[config.mk]
export PLATFORM = asap7
export DESIGN_NAME = multiport_bram
export DESIGN_NICKNAME = d
export VERILOG_FILES = /design/src/rtl/multiport_bram_pkg.sv /design/src/rtl/bram_read_port.sv /design/src/rtl/multiport_bram.sv
export SDC_FILE = /design/constraint.sdc
export NUM_CORES = 1
export LEC_CHECK = 0
export BUFFER_PORTS_ARGS = -buffer_cell BUFx3_ASAP7_75t_R
export CAP_MARGIN = 20
export CELL_PAD_IN_SITES_DETAIL_PLACEMENT = 1
export CELL_PAD_IN_SITES_GLOBAL_PLACEMENT = 1
export CORE_ASPECT_RATIO = 1.75
export CORE_UTILIZATION = 53
export CORNER = WC
export DETAILED_ROUTE_END_ITERATION = 10
export GPL_TIMING_DRIVEN = 0
export HOLD_SLACK_MARGIN = 3.0
export PLACE_DENSITY = 0.92
export SLEW_MARGIN = 20
export SYNTH_ARGS = -nofsm -noshare
export SYNTH_HDL_FRONTEND = slang
export SYNTH_SLANG_ARGS = --single-unit
export TNS_END_PERCENT = 50
[constraint.sdc]
# times in ps, capacitances in fF
create_clock -name i_clk -period 1090 [get_ports i_clk]
set_input_delay 218 -clock i_clk [delete_from_list [all_inputs] [get_ports i_clk]]
set_output_delay 218 -clock i_clk [all_outputs]
set_load 2 [all_outputs]
[src/rtl/multiport_bram_pkg.sv]
// multiport_bram_pkg: shared types and constants for the multi-read-port RAM.
// Holds the controller state encoding and the legal read-latency settings.
package multiport_bram_pkg;

   // Controller states: CLEAR sweeps zeros through the array, IDLE serves users.
   typedef enum logic {
      CLEAR = 1'b0,
      IDLE  = 1'b1
   } state_e;

   // Legal read latencies (cycles from request to o_valid).
   localparam int READ_LATENCY_ONE = 1;
   localparam int READ_LATENCY_TWO = 2;

   // True when a latency setting is one the read pipeline can build.
   function automatic bit read_latency_legal(input int lat);
      return (lat == READ_LATENCY_ONE) || (lat == READ_LATENCY_TWO);
   endfunction

endpackage

[src/rtl/bram_read_port.sv]
// bram_read_port: one read lane of multiport_bram.
// Registers the raw array word, zeroes out-of-range reads, applies the
// same-cycle write collision policy and generates the valid strobe.
// Define MULTIPORT_BRAM_BYPASS_EN for write-first forwarding on collisions;
// otherwise the lane returns the previously stored word (read-first).
module bram_read_port
   import multiport_bram_pkg::*;
#(
   parameter int ADDR_WIDTH   = 6,
   parameter int RAM_WIDTH    = 8,
   parameter int RAM_DEPTH    = 21,
   parameter int READ_LATENCY = 1
) (
   input  logic                  i_clk,
   input  logic                  i_rst_n,
   input  logic                  i_req,
   input  logic [ADDR_WIDTH-1:0] i_addr,
   input  logic [RAM_WIDTH-1:0]  i_mem_word,
   input  logic                  i_wr_hit,
   input  logic [RAM_WIDTH-1:0]  i_wr_data,
   output logic [RAM_WIDTH-1:0]  o_data,
   output logic                  o_valid,
   output logic                  o_oob
);

   localparam logic [ADDR_WIDTH:0] DEPTH_W = (ADDR_WIDTH + 1)'(RAM_DEPTH);

   logic                 in_range;
   logic [RAM_WIDTH-1:0] word_sel;
   logic                 s1_valid_q, s1_valid_d;
   logic [RAM_WIDTH-1:0] s1_data_q, s1_data_d;

   assign in_range = ({1'b0, i_addr} < DEPTH_W);
   assign o_oob    = i_req & ~in_range;

`ifndef MULTIPORT_BRAM_BYPASS_EN
   // Collision inputs only matter when forwarding is built in.
   logic unused_fwd;
   assign unused_fwd = ^{i_wr_hit, i_wr_data};
`endif

   // First stage: pick the word (forwarded or stored), zero it when out of range.
   always_comb begin
      word_sel = i_mem_word;
`ifdef MULTIPORT_BRAM_BYPASS_EN
      if (i_wr_hit) begin
         word_sel = i_wr_data;
      end
`endif
      s1_valid_d = i_req;
      s1_data_d  = s1_data_q;
      if (i_req) begin
         s1_data_d = in_range ? word_sel : '0;
      end
   end

   // First stage registers; reset flushes any in-flight read.
   always_ff @(posedge i_clk or negedge i_rst_n) begin
      if (!i_rst_n) begin
         s1_valid_q <= 1'b0;
         s1_data_q  <= '0;
      end else begin
         s1_valid_q <= s1_valid_d;
         s1_data_q  <= s1_data_d;
      end
   end

   if (READ_LATENCY == READ_LATENCY_TWO) begin : g_lat2
      logic                 out_valid_q, out_valid_d;
      logic [RAM_WIDTH-1:0] out_data_q, out_data_d;

      // Second stage: delay the strobe, hold data until the next valid word.
      always_comb begin
         out_valid_d = s1_valid_q;
         out_data_d  = s1_valid_q ? s1_data_q : out_data_q;
      end

      // Second stage registers, flushed by reset like the first stage.
      always_ff @(posedge i_clk or negedge i_rst_n) begin
         if (!i_rst_n) begin
            out_valid_q <= 1'b0;
            out_data_q  <= '0;
         end else begin
            out_valid_q <= out_valid_d;
            out_data_q  <= out_data_d;
         end
      end

      assign o_valid = out_valid_q;
      assign o_data  = out_data_q;
   end else begin : g_lat1
      assign o_valid = s1_valid_q;
      assign o_data  = s1_data_q;
   end

endmodule

[src/rtl/multiport_bram.sv]
// multiport_bram: single-write, RAM_PORTS-read memory with a zeroing sweep.
// After reset (and on i_clr) the controller spends RAM_DEPTH cycles writing
// zeros; during that time user traffic is dropped and o_busy is high.
// Out-of-range accesses raise the sticky o_oob flag.
// Define MULTIPORT_BRAM_BYPASS_EN for write-first read/write collisions.
module multiport_bram
   import multiport_bram_pkg::*;
#(
   parameter int ADDR_WIDTH   = 6,
   parameter int RAM_WIDTH    = 8,
   parameter int RAM_DEPTH    = 21,
   parameter int RAM_PORTS    = 9,
   parameter int READ_LATENCY = 1
) (
   input  logic                            i_clk,
   input  logic                            i_rst_n,
   input  logic                            i_clr,
   input  logic                            i_wr_en,
   input  logic [ADDR_WIDTH-1:0]           i_w_addrs,
   input  logic [RAM_WIDTH-1:0]            i_data,
   input  logic [RAM_PORTS-1:0]            i_rd_en,
   input  logic [ADDR_WIDTH*RAM_PORTS-1:0] i_r_addrs,
   output logic [RAM_WIDTH*RAM_PORTS-1:0]  o_data,
   output logic [RAM_PORTS-1:0]            o_valid,
   output logic                            o_busy,
   output logic                            o_oob
);

   localparam logic [ADDR_WIDTH:0]   DEPTH_W   = (ADDR_WIDTH + 1)'(RAM_DEPTH);
   localparam logic [ADDR_WIDTH-1:0] LAST_ADDR = ADDR_WIDTH'(RAM_DEPTH - 1);
   localparam int                    IDX_W     = (RAM_DEPTH > 1) ? $clog2(RAM_DEPTH) : 1;

   if (!read_latency_legal(READ_LATENCY)) begin : g_bad_latency
      $error("multiport_bram: READ_LATENCY must be 1 or 2");
   end

   state_e                state_q, state_d;
   logic [ADDR_WIDTH-1:0] cnt_q, cnt_d;
   logic                  oob_q, oob_d;

   logic [RAM_WIDTH-1:0]  mem_q [RAM_DEPTH];
   logic                  mem_we;
   logic [IDX_W-1:0]      mem_waddr;
   logic [RAM_WIDTH-1:0]  mem_wdata;

   logic                  idle;
   logic                  w_in_range;
   logic                  wr_accept;
   logic                  wr_oob;
   logic [RAM_PORTS-1:0]  port_oob;

   assign idle       = (state_q == IDLE);
   assign w_in_range = ({1'b0, i_w_addrs} < DEPTH_W);
   assign wr_accept  = idle & i_wr_en & w_in_range;
   assign wr_oob     = idle & i_wr_en & ~w_in_range;
   assign o_busy     = (state_q == CLEAR);
   assign o_oob      = oob_q;

   // Next state, sweep counter, sticky flag and the single array write port.
   always_comb begin
      state_d   = state_q;
      cnt_d     = cnt_q;
      oob_d     = oob_q | wr_oob | (|port_oob);
      mem_we    = 1'b0;
      mem_waddr = i_w_addrs[IDX_W-1:0];
      mem_wdata = i_data;
      case (state_q)
         CLEAR: begin
            mem_we    = 1'b1;
            mem_waddr = cnt_q[IDX_W-1:0];
            mem_wdata = '0;
            if (cnt_q == LAST_ADDR) begin
               state_d = IDLE;
               cnt_d   = '0;
            end else begin
               cnt_d = cnt_q + 1'b1;
            end
         end
         IDLE: begin
            mem_we = wr_accept;
            if (i_clr) begin
               state_d = CLEAR;
               cnt_d   = '0;
               oob_d   = 1'b0;
            end
         end
         default: begin
            state_d = CLEAR;
            cnt_d   = '0;
         end
      endcase
   end

   // Controller registers; reset lands in CLEAR so contents get zeroed.
   always_ff @(posedge i_clk or negedge i_rst_n) begin
      if (!i_rst_n) begin
         state_q <= CLEAR;
         cnt_q   <= '0;
         oob_q   <= 1'b0;
      end else begin
         state_q <= state_d;
         cnt_q   <= cnt_d;
         oob_q   <= oob_d;
      end
   end

   // Storage array; contents are not reset, only swept by CLEAR.
   always_ff @(posedge i_clk) begin
      if (mem_we) begin
         mem_q[mem_waddr] <= mem_wdata;
      end
   end

   for (genvar gi = 0; gi < RAM_PORTS; gi++) begin : g_port
      logic [ADDR_WIDTH-1:0] r_addr;
      logic [RAM_WIDTH-1:0]  rd_word;
      logic                  wr_hit;

      assign r_addr  = i_r_addrs[ADDR_WIDTH*gi +: ADDR_WIDTH];
      assign rd_word = mem_q[r_addr[IDX_W-1:0]];
      assign wr_hit  = wr_accept && (i_w_addrs == r_addr);

      bram_read_port #(
         .ADDR_WIDTH  (ADDR_WIDTH),
         .RAM_WIDTH   (RAM_WIDTH),
         .RAM_DEPTH   (RAM_DEPTH),
         .READ_LATENCY(READ_LATENCY)
      ) u_port (
         .i_clk     (i_clk),
         .i_rst_n   (i_rst_n),
         .i_req     (i_rd_en[gi] & idle),
         .i_addr    (r_addr),
         .i_mem_word(rd_word),
         .i_wr_hit  (wr_hit),
         .i_wr_data (i_data),
         .o_data    (o_data[RAM_WIDTH*gi +: RAM_WIDTH]),
         .o_valid   (o_valid[gi]),
         .o_oob     (port_oob[gi])
      );
   end

endmodule

==> run summary, run 1 <==
- **insertion delay of the later-clocked pin in the worst-skew pair** 133 ps
- **post-detailed-placement cell area** 415 um^2
- **number of sinks driven by the clock tree** 257
- **max frequency** 1660 MHz
- **count of final hold-check violations** 0
- **Placed Cells** 4070
- **top_reg_cell synth** DFFHQNx1
- **post-detailed-route wirelength per cell** 4.49 um
- **Final Slew Violations** 0
- **slew at the pin closest to its max-slew limit** 259 ps
- **total of cells resized after clock tree synthesis** 0
- **most frequent cell after synthesis** NAND2x1
- **Mapped Cells** 3581
- **setup slack at placement** 434 ps
- **vertical die dimension** 37.9 um
- **Clk pin slew, worst setup/hold paths** 31 ps
- **detailed-route DRC error count** 0
- **final worst path period need** 602 ps
- **M2 Use GR** 40.9%
- **M4 Track Usage GR** 9.73%
- **source of the critical timing path** idle$_DFF_PN0_
- **pin count of the biggest net entering global routing** 36
- **Initial Utilization** 53.6%
- **fin area** 423 um^2
- **first-pass GRT wire length** 24.4 mm
- **Setup Viol. Count Final** 0
- **number of hold-repair buffers added at the cts stage** 0
- **detailed-route vias per instance** 9.70
- **maxcap violations** 0
- **sum of routed wire length over all layers** 18.4 mm
- **count of different cell masters after synthesis** 35
- **DPL Wire Length** 13.0 mm
- **leftover overflow at the end of global routing** 0
- **Port Buffer Count** 135
- **arrival time of the worst setup path** 724 ps
- **global-route M3 utilization** 48.1%
- **die area** 855 um^2
- **fraction of registers with async set or reset after synthesis** 34.6%
- **number of buffers added by the clock tree synthesis step** 16
- **Cell Chain, Critical Path** INVx2, BUFx6f, BUFx4f, NAND2x1, NOR3x1, OA211x2, AO32x1, BUFx2
- **share of synthesized area occupied by flip-flops and latches** 21.2%
- **clock skew after layout** 13.8 ps
- **final total power** 764 uW
- **cell area after synthesis** 391 um^2
- **area grow syn2layout** 8.08%
- **count of synthesis-stage warnings from yosys** 1
- **worst-case vdd ir drop** 1.41 mV
- **Hold Worst Slack** 82.7 ps
- **CTS Buffer Depth** 3
- **Post-Route Utilization** 58.0%
- **Clock Root Buffer** BUFx8
- **DRT M2 WL** 4.21 mm
- **number of global-route vias before repair** 35135
- **ratio of cells with drive above 1 in the final layout** 40.9%
- **maximum level of the CTS H-tree** 1
- **largest fanout of any net on the critical path** 10
- **Setup WS post-layout** 488 ps
- **normalized max-slew margin** 19.1%
- **Reg2Reg Launch Point** idle$_DFF_PN0_
- **number of filler cells placed in the layout** 5886
- **biggest cell delay along the critical path** 123 ps
- **detailed router's first-iteration violation count** 1450
- **cell taking the most area after synthesis** OA211x2
- **via total after detailed routing** 39762
- **busiest grt layer** M3
- **CTS tree** done
- **worst min path class** reg -> reg
- **launching element type of the critical path** flip-flop
- **Req. time, crit path** 1212 ps
- **Inserted Diodes** 0
- **buffer count from post-CTS setup fixing** 0
- **drt first pass iters** 5
- **count of boundary I/O pins** 164
- **GRT Total Usage** 24.8%
- **power density of the placed cells** 1810 nW/um^2
- **result of the run** finished, final reports clean
- **number of register bits inferred by synthesis** 257
- **row count** 132
- **final sum of negative setup slack** 0 ps
- **M4 wirelength from detailed routing** 2.89 mm
- **critical-path cell with the highest stage delay** DFFASRHQNx1
- **most frequent cells after synthesis** 745 x NAND2x1, 638 x OA211x2, 376 x BUFx2, 300 x AO21x1, 264 x INVx1
- **Die W** 22.5 um
- **antenna-violating nets left** 0
- **startpoint of the worst hold path** g_port[4].u_port.o_data[1]$_DFFE_PN0P_
- **global placer's final weighted congestion** 0.800
- **final net count** 3905
- **unrepaired setup endpoints after global routing** false
- **Final Instance Count excl. Fillers** 4098
- **Synth top area share** 19.0%
- **Pleak** 5240 nW
- **path type of the worst setup path** reg -> reg
- **leading post-synthesis cells by cell area** OA211x2 19%, NAND2x1 17%, DFFHQNx1 13%
- **final period utilization** 55.2%
- **core outline area** 729 um^2
- **M3 Routed Length** 8.22 mm
- **crit end category** flip-flop
- **Avg Cell Area, Syn** 0.109 um^2
-- kinds of logic after synthesis --
family	synth area share, %
AO/OA/AOI/OAI	36.0
XOR/XNOR	0.164
buffers and inverters	12.2
flip-flops	21.2
other	0.0112
AND/OR/NAND/NOR	30.5
-- worst max-delay path: cells and delay by family (launching register included) --
kind            cells  cell delay, ps
compound gates      2             130
simple gates        2             155
flops               1             123
buf+inv             4             168
-- sequential cells by signal (all words and copies together) (netlist names) --
| signal | flops |
|---|---|
| g_port.u_port.o_data | 72 |
| o_oob | 1 |
| g_port.u_port.o_valid | 9 |
| idle | 1 |
| cnt_q | 6 |
| mem_q | 168 |
-- where the power goes --
group	leakage, nW	switching [mW]	internal, mW
combinational	4490	0.199	0.140
sequential	616	0.0132	0.224
clock	139	0.0926	0.0892
total	5240	0.305	0.453
-- layout by cell type, fill, tap and decap left out, drive strengths merged, types with 89 or more instances in the layout --
| cell type | instances |
|---|---|
| NAND2 | 745 |
| OA211 | 638 |
| BUF | 618 |
| AO21 | 300 |
| INV | 273 |
| DFFHQN | 168 |
| NOR2 | 167 |
| AND2 | 148 |
| OA21 | 143 |
| OR3 | 106 |
| DFFASRHQN | 89 |
| TIEHI | 89 |
-- layer usage --
layer / share of wire, % / vias to the layer above
M1: - / 13032
M2: 23 / 20420
M3: 45 / 4747
M4: 16 / 1413
M5: 15 / 101
M6: 0.35 / 49
M7: 0.99 / -
-- worst paths after layout --
kind,endpoint,slack [ps],cells past startpoint
setup reg to reg,g_port[7].u_port.o_data[4]$_DFFE_PN0P_,488,8
max in group asynchronous,g_port[3].u_port.o_data[0]$_DFFE_PN0P_,871,2
min in group asynchronous,g_port[8].u_port.o_data[2]$_DFFE_PN0P_,93,1
hold / removal,g_port[4].u_port.o_data[1]$_DFFE_PN0P_,83,1
hold reg to reg,g_port[4].u_port.o_data[1]$_DFFE_PN0P_,83,1
setup / recovery,g_port[7].u_port.o_data[4]$_DFFE_PN0P_,488,8
-- area by class of cell --
type                    instances  area [um^2]  share of cell area, %
tie cells                      89         3.89                  0.921
multi-input cells            2592          261                   61.7
repair buffers                137         12.5                   2.95
clock inverters                10         2.13                  0.504
clock buffers                  18         5.45                   1.29
well taps                     264         7.70                   1.82
plain buffers                 463         35.8                   8.48
inverters                     268         11.8                   2.79
flip-flops and latches        257         82.7                   19.6
Power figures use the tool's default switching activity.
==> inputs of run 2 (changes only) <==
--- a/config.mk
+++ b/config.mk
@@ -5,17 +5,18 @@
 export SDC_FILE = /design/constraint.sdc
 export NUM_CORES = 1
 export LEC_CHECK = 0
+export ABC_AREA = 1
 export BUFFER_PORTS_ARGS = -buffer_cell BUFx3_ASAP7_75t_R
 export CAP_MARGIN = 20
 export CELL_PAD_IN_SITES_DETAIL_PLACEMENT = 1
 export CELL_PAD_IN_SITES_GLOBAL_PLACEMENT = 1
 export CORE_ASPECT_RATIO = 1.75
-export CORE_UTILIZATION = 53
+export CORE_UTILIZATION = 50
 export CORNER = WC
 export DETAILED_ROUTE_END_ITERATION = 10
 export GPL_TIMING_DRIVEN = 0
 export HOLD_SLACK_MARGIN = 3.0
-export PLACE_DENSITY = 0.92
+export PLACE_DENSITY = 0.86
 export SLEW_MARGIN = 20
 export SYNTH_ARGS = -nofsm -noshare
 export SYNTH_HDL_FRONTEND = slang
==> constraint.sdc (replaced) <==
# times in ps, capacitances in fF
create_clock -name i_clk -period 615 [get_ports i_clk]
set_input_delay 123 -clock i_clk [delete_from_list [all_inputs] [get_ports i_clk]]
set_output_delay 123 -clock i_clk [all_outputs]
set_load 2 [all_outputs]
==> run 2 against run 1 <==
Net effect: global-route usage fell by 1.0 points; power rose to 3.5 times the previous value; largest cell class unchanged; setup slack got worse by 440 ps; routed wire length rose by 25%; largest power group unchanged; sequential power rose by 140%; synthesized cell count rose by 25%.
==> run summary, run 2 <==
- **most frequent cells after synthesis** 696 x OAI21x1, 646 x AO21x1, 485 x NOR2x1, 419 x NAND2x1, 418 x BUFx2
- **detailed router's first-iteration violation count** 835, -42%
- **CTS tree** done
- **DPL Wire Length** 17.0 mm, +31%
- **unrepaired setup endpoints after global routing** false
- **multi-input combinational cell area** 353 um^2, +36%
- **Clk pin slew, worst setup/hold paths** 28 ps, -4 ps
- **core outline area** 982 um^2, +35%
- **fraction of registers with async set or reset after synthesis** 34.6%, unchanged
- **number of buffers added by the clock tree synthesis step** 17, +1
- **sum of routed wire length over all layers** 23.1 mm, +25%
- **biggest cell delay along the critical path** 105 ps, -17 ps
- **Inserted Diodes** 0, unchanged
- **Synth top area share** 16.4%, -2.7 points
- **insertion delay of the later-clocked pin in the worst-skew pair** 142 ps, +9 ps
- **total of cells resized after clock tree synthesis** 0, unchanged
- **area grow syn2layout** 6.92%
- **share of synthesized area occupied by flip-flops and latches** 16.7%, -4.5 points
- **cell area after synthesis** 496 um^2, +27%
- **largest fanout of any net on the critical path** 10, unchanged
- **M4 wirelength from detailed routing** 2.93 mm, +1.4%
- **global placer's final weighted congestion** 0.758, -5.3%
- **crit-path most repeated cell** BUFx2
- **number of sinks driven by the clock tree** 257, unchanged
- **maximum level of the CTS H-tree** 1, unchanged
- **final total power** 2.64 mW, +250%
- **critical-path cell with the highest stage delay** BUFx2
- **cell taking the most area after synthesis** OAI21x1
- **count of synthesis-stage warnings from yosys** 1, unchanged
- **Mapped Cells** 4472, +25%
- **Most flops, register** mem_q
- **worst min path class** in -> async
- **Die W** 25.8 um, +14%
- **Setup WS post-layout** 45.3 ps, -443 ps
- **source of the critical timing path** idle$_DFF_PN0_
- **worst-case vdd ir drop** 3.06 mV, +120%
- **GRT Total Usage** 23.8%, -1.0 points
- **Reg2Reg Launch Point** idle$_DFF_PN0_
- **Avg Cell Area, Syn** 0.111 um^2, +1.5%
- **count of different cell masters after synthesis** 35, unchanged
- **number of register bits inferred by synthesis** 257, unchanged
- **Initial Utilization** 50.5%, -3.1 points
- **number of filler cells placed in the layout** 7629, +30%
- **slew at the pin closest to its max-slew limit** 289 ps, +29.8 ps
- **detailed-route vias per instance** 9.05, -6.7%
- **setup slack at placement** 58.6 ps, -375 ps
- **most frequent cell after synthesis** OAI21x1
- **Final Slew Violations** 0, unchanged
- **max frequency** 1760 MHz, +5.6%
- **final worst path period need** 570 ps, -32.1 ps
- **die area** 1130 um^2, +32%
- **Port Buffer Count** 125, -7.4%
- **Largest register FFs** 168, unchanged
- **via total after detailed routing** 45655, +15%
- **commonest cells after routing, fill and taps aside** 696 x OAI21x1, 646 x AO21x1, 485 x NOR2x1, 420 x BUFx2, 419 x NAND2x1
- **buffer count from post-CTS setup fixing** 0, unchanged
- **leftover overflow at the end of global routing** 0, unchanged
- **first-pass GRT wire length** 30.3 mm, +24%
- **Register Area** 82.7 um^2, unchanged
- **count of boundary I/O pins** 164, unchanged
- **Pleak** 5740 nW, +9.5%
- **ratio of cells with drive above 1 in the final layout** 22.7%, -18 points
- **Post-Route Utilization** 54.0%, -4.0 points
- **arrival time of the worst setup path** 696 ps, -28 ps
- **number of hold-repair buffers added at the cts stage** 1, +1
- **clock skew after layout** 16.0 ps, +2.19 ps
- **path type of the worst setup path** reg -> reg
- **Placed Cells** 5006, +23%
- **result of the run** finished, final reports clean
- **maxcap violations** 0, unchanged
- **vertical die dimension** 43.7 um, +15%
- **number of global-route vias before repair** 41044, +17%
- **most common cell after layout, fill and taps aside** OAI21x1
- **leading post-synthesis cells by cell area** OAI21x1 16%, AO21x1 11%, DFFHQNx1 9.9%
- **normalized max-slew margin** 9.84%, -9.3 points
- **final sum of negative setup slack** 0 ps, unchanged
- **top_reg_cell synth** DFFHQNx1
- **Setup Viol. Count Final** 0, unchanged
- **final net count** 4807, +23%
- **count of final hold-check violations** 0, unchanged
- **final period utilization** 92.6%, +37 points
- **CTS Buffer Depth** 3, unchanged
- **M3 Routed Length** 10.6 mm, +29%
- **power density of the placed cells** 4980 nW/um^2, +180%
- **crit end category** flip-flop
- **Req. time, crit path** 741 ps, -471 ps
- **DRT M2 WL** 5.84 mm, +39%
- **antenna-violating nets left** 0, unchanged
- **detailed-route DRC error count** 0, unchanged
- **Clock Root Buffer** BUFx8
- **pin count of the biggest net entering global routing** 35, -2.8%
- **row count** 153, +16%
- **launching element type of the critical path** flip-flop
- **drt first pass iters** 4, -1
- **Final Instance Count excl. Fillers** 5042, +23%
- **Cell Chain, Critical Path** BUFx6f, BUFx12f, INVx4, BUFx4f, BUFx2, BUFx2, AO21x1, OAI21x1
- **post-detailed-route wirelength per cell** 4.58 um, +1.9%
==> run 2: final cells by class <==
class | instances | share of cell area, %
clock inverter | 7 | 0.220
buffer | 531 | 8.23
clock buffer | 22 | 1.17
multi-input combinational | 3334 | 66.7
timing repair buffer | 147 | 2.65
inverter | 349 | 3.03
tap | 306 | 1.68
tie | 89 | 0.734
sequential | 257 | 15.6
==> run 2: worst paths after layout <==
check | slack, ps | cells after the start | to
max in group asynchronous | 466 | 3 | g_port[5].u_port.o_data[6]$_DFFE_PN0P_
hold / removal | 13 | 2 | g_port[6].u_port.o_valid$_DFF_PN0_
hold reg to reg | 94 | 2 | mem_q[20][6]$_DFFE_PP_
min in group i_clk | 26 | 3 | cnt_q[0]$_DFFE_PN0P_
setup / recovery | 45 | 8 | g_port[5].u_port.o_data[7]$_DFFE_PN0P_
setup reg to reg | 45 | 8 | g_port[5].u_port.o_data[7]$_DFFE_PN0P_
==> run 2: stage by stage <==
stage                     hold WS, ps  instance area [um^2]
after detailed placement         93.2                   522
after global routing             13.5                   530
after global placement           91.5                   519
final                            13.1                   530
after CTS                        14.5                   529
after floorplan                  89.8                   500
==> run 2: worst max-delay path: cells and delay by family (launching register included) <==
| family | cells | cell delay (ps) |
|---|---|---|
| AOI/OAI and AO/OA | 2 | 66 |
| DFF | 1 | 104 |
| buffers and inverters | 6 | 358 |
==> run 2: metal layers <==
| metal | vias up | global-route usage (%) | share of wire [%] |
|---|---|---|---|
| M5 | 58 | 22.2 | 15 |
| M1 | 15295 | - | - |
| M2 | 24630 | 39.1 | 25 |
| M6 | 30 | 0.0274 | 0.17 |
| M4 | 1251 | 9.10 | 13 |
| M7 | - | 1.45 | 0.77 |
| M3 | 4391 | 46.7 | 46 |
==> run 2: power breakdown <==
part | leakage (nW) | switching (mW) | internal, mW
clock network | 147 | 0.165 | 0.174
registers | 614 | 0.0829 | 0.498
logic | 4980 | 1.17 | 0.551
total | 5740 | 1.41 | 1.22
==> run 2: logic make-up after synthesis <==
logic type                Yosys count  share of synthesized area (%)
AOI/OAI and AO/OA                1945                           43.5
and+or+nand+nor                  1388                           27.7
buffers and inverters             880                           12.0
DFF                               257                           16.7
xor gates and xnor gates            1                         0.0324
other                               1                        0.00882
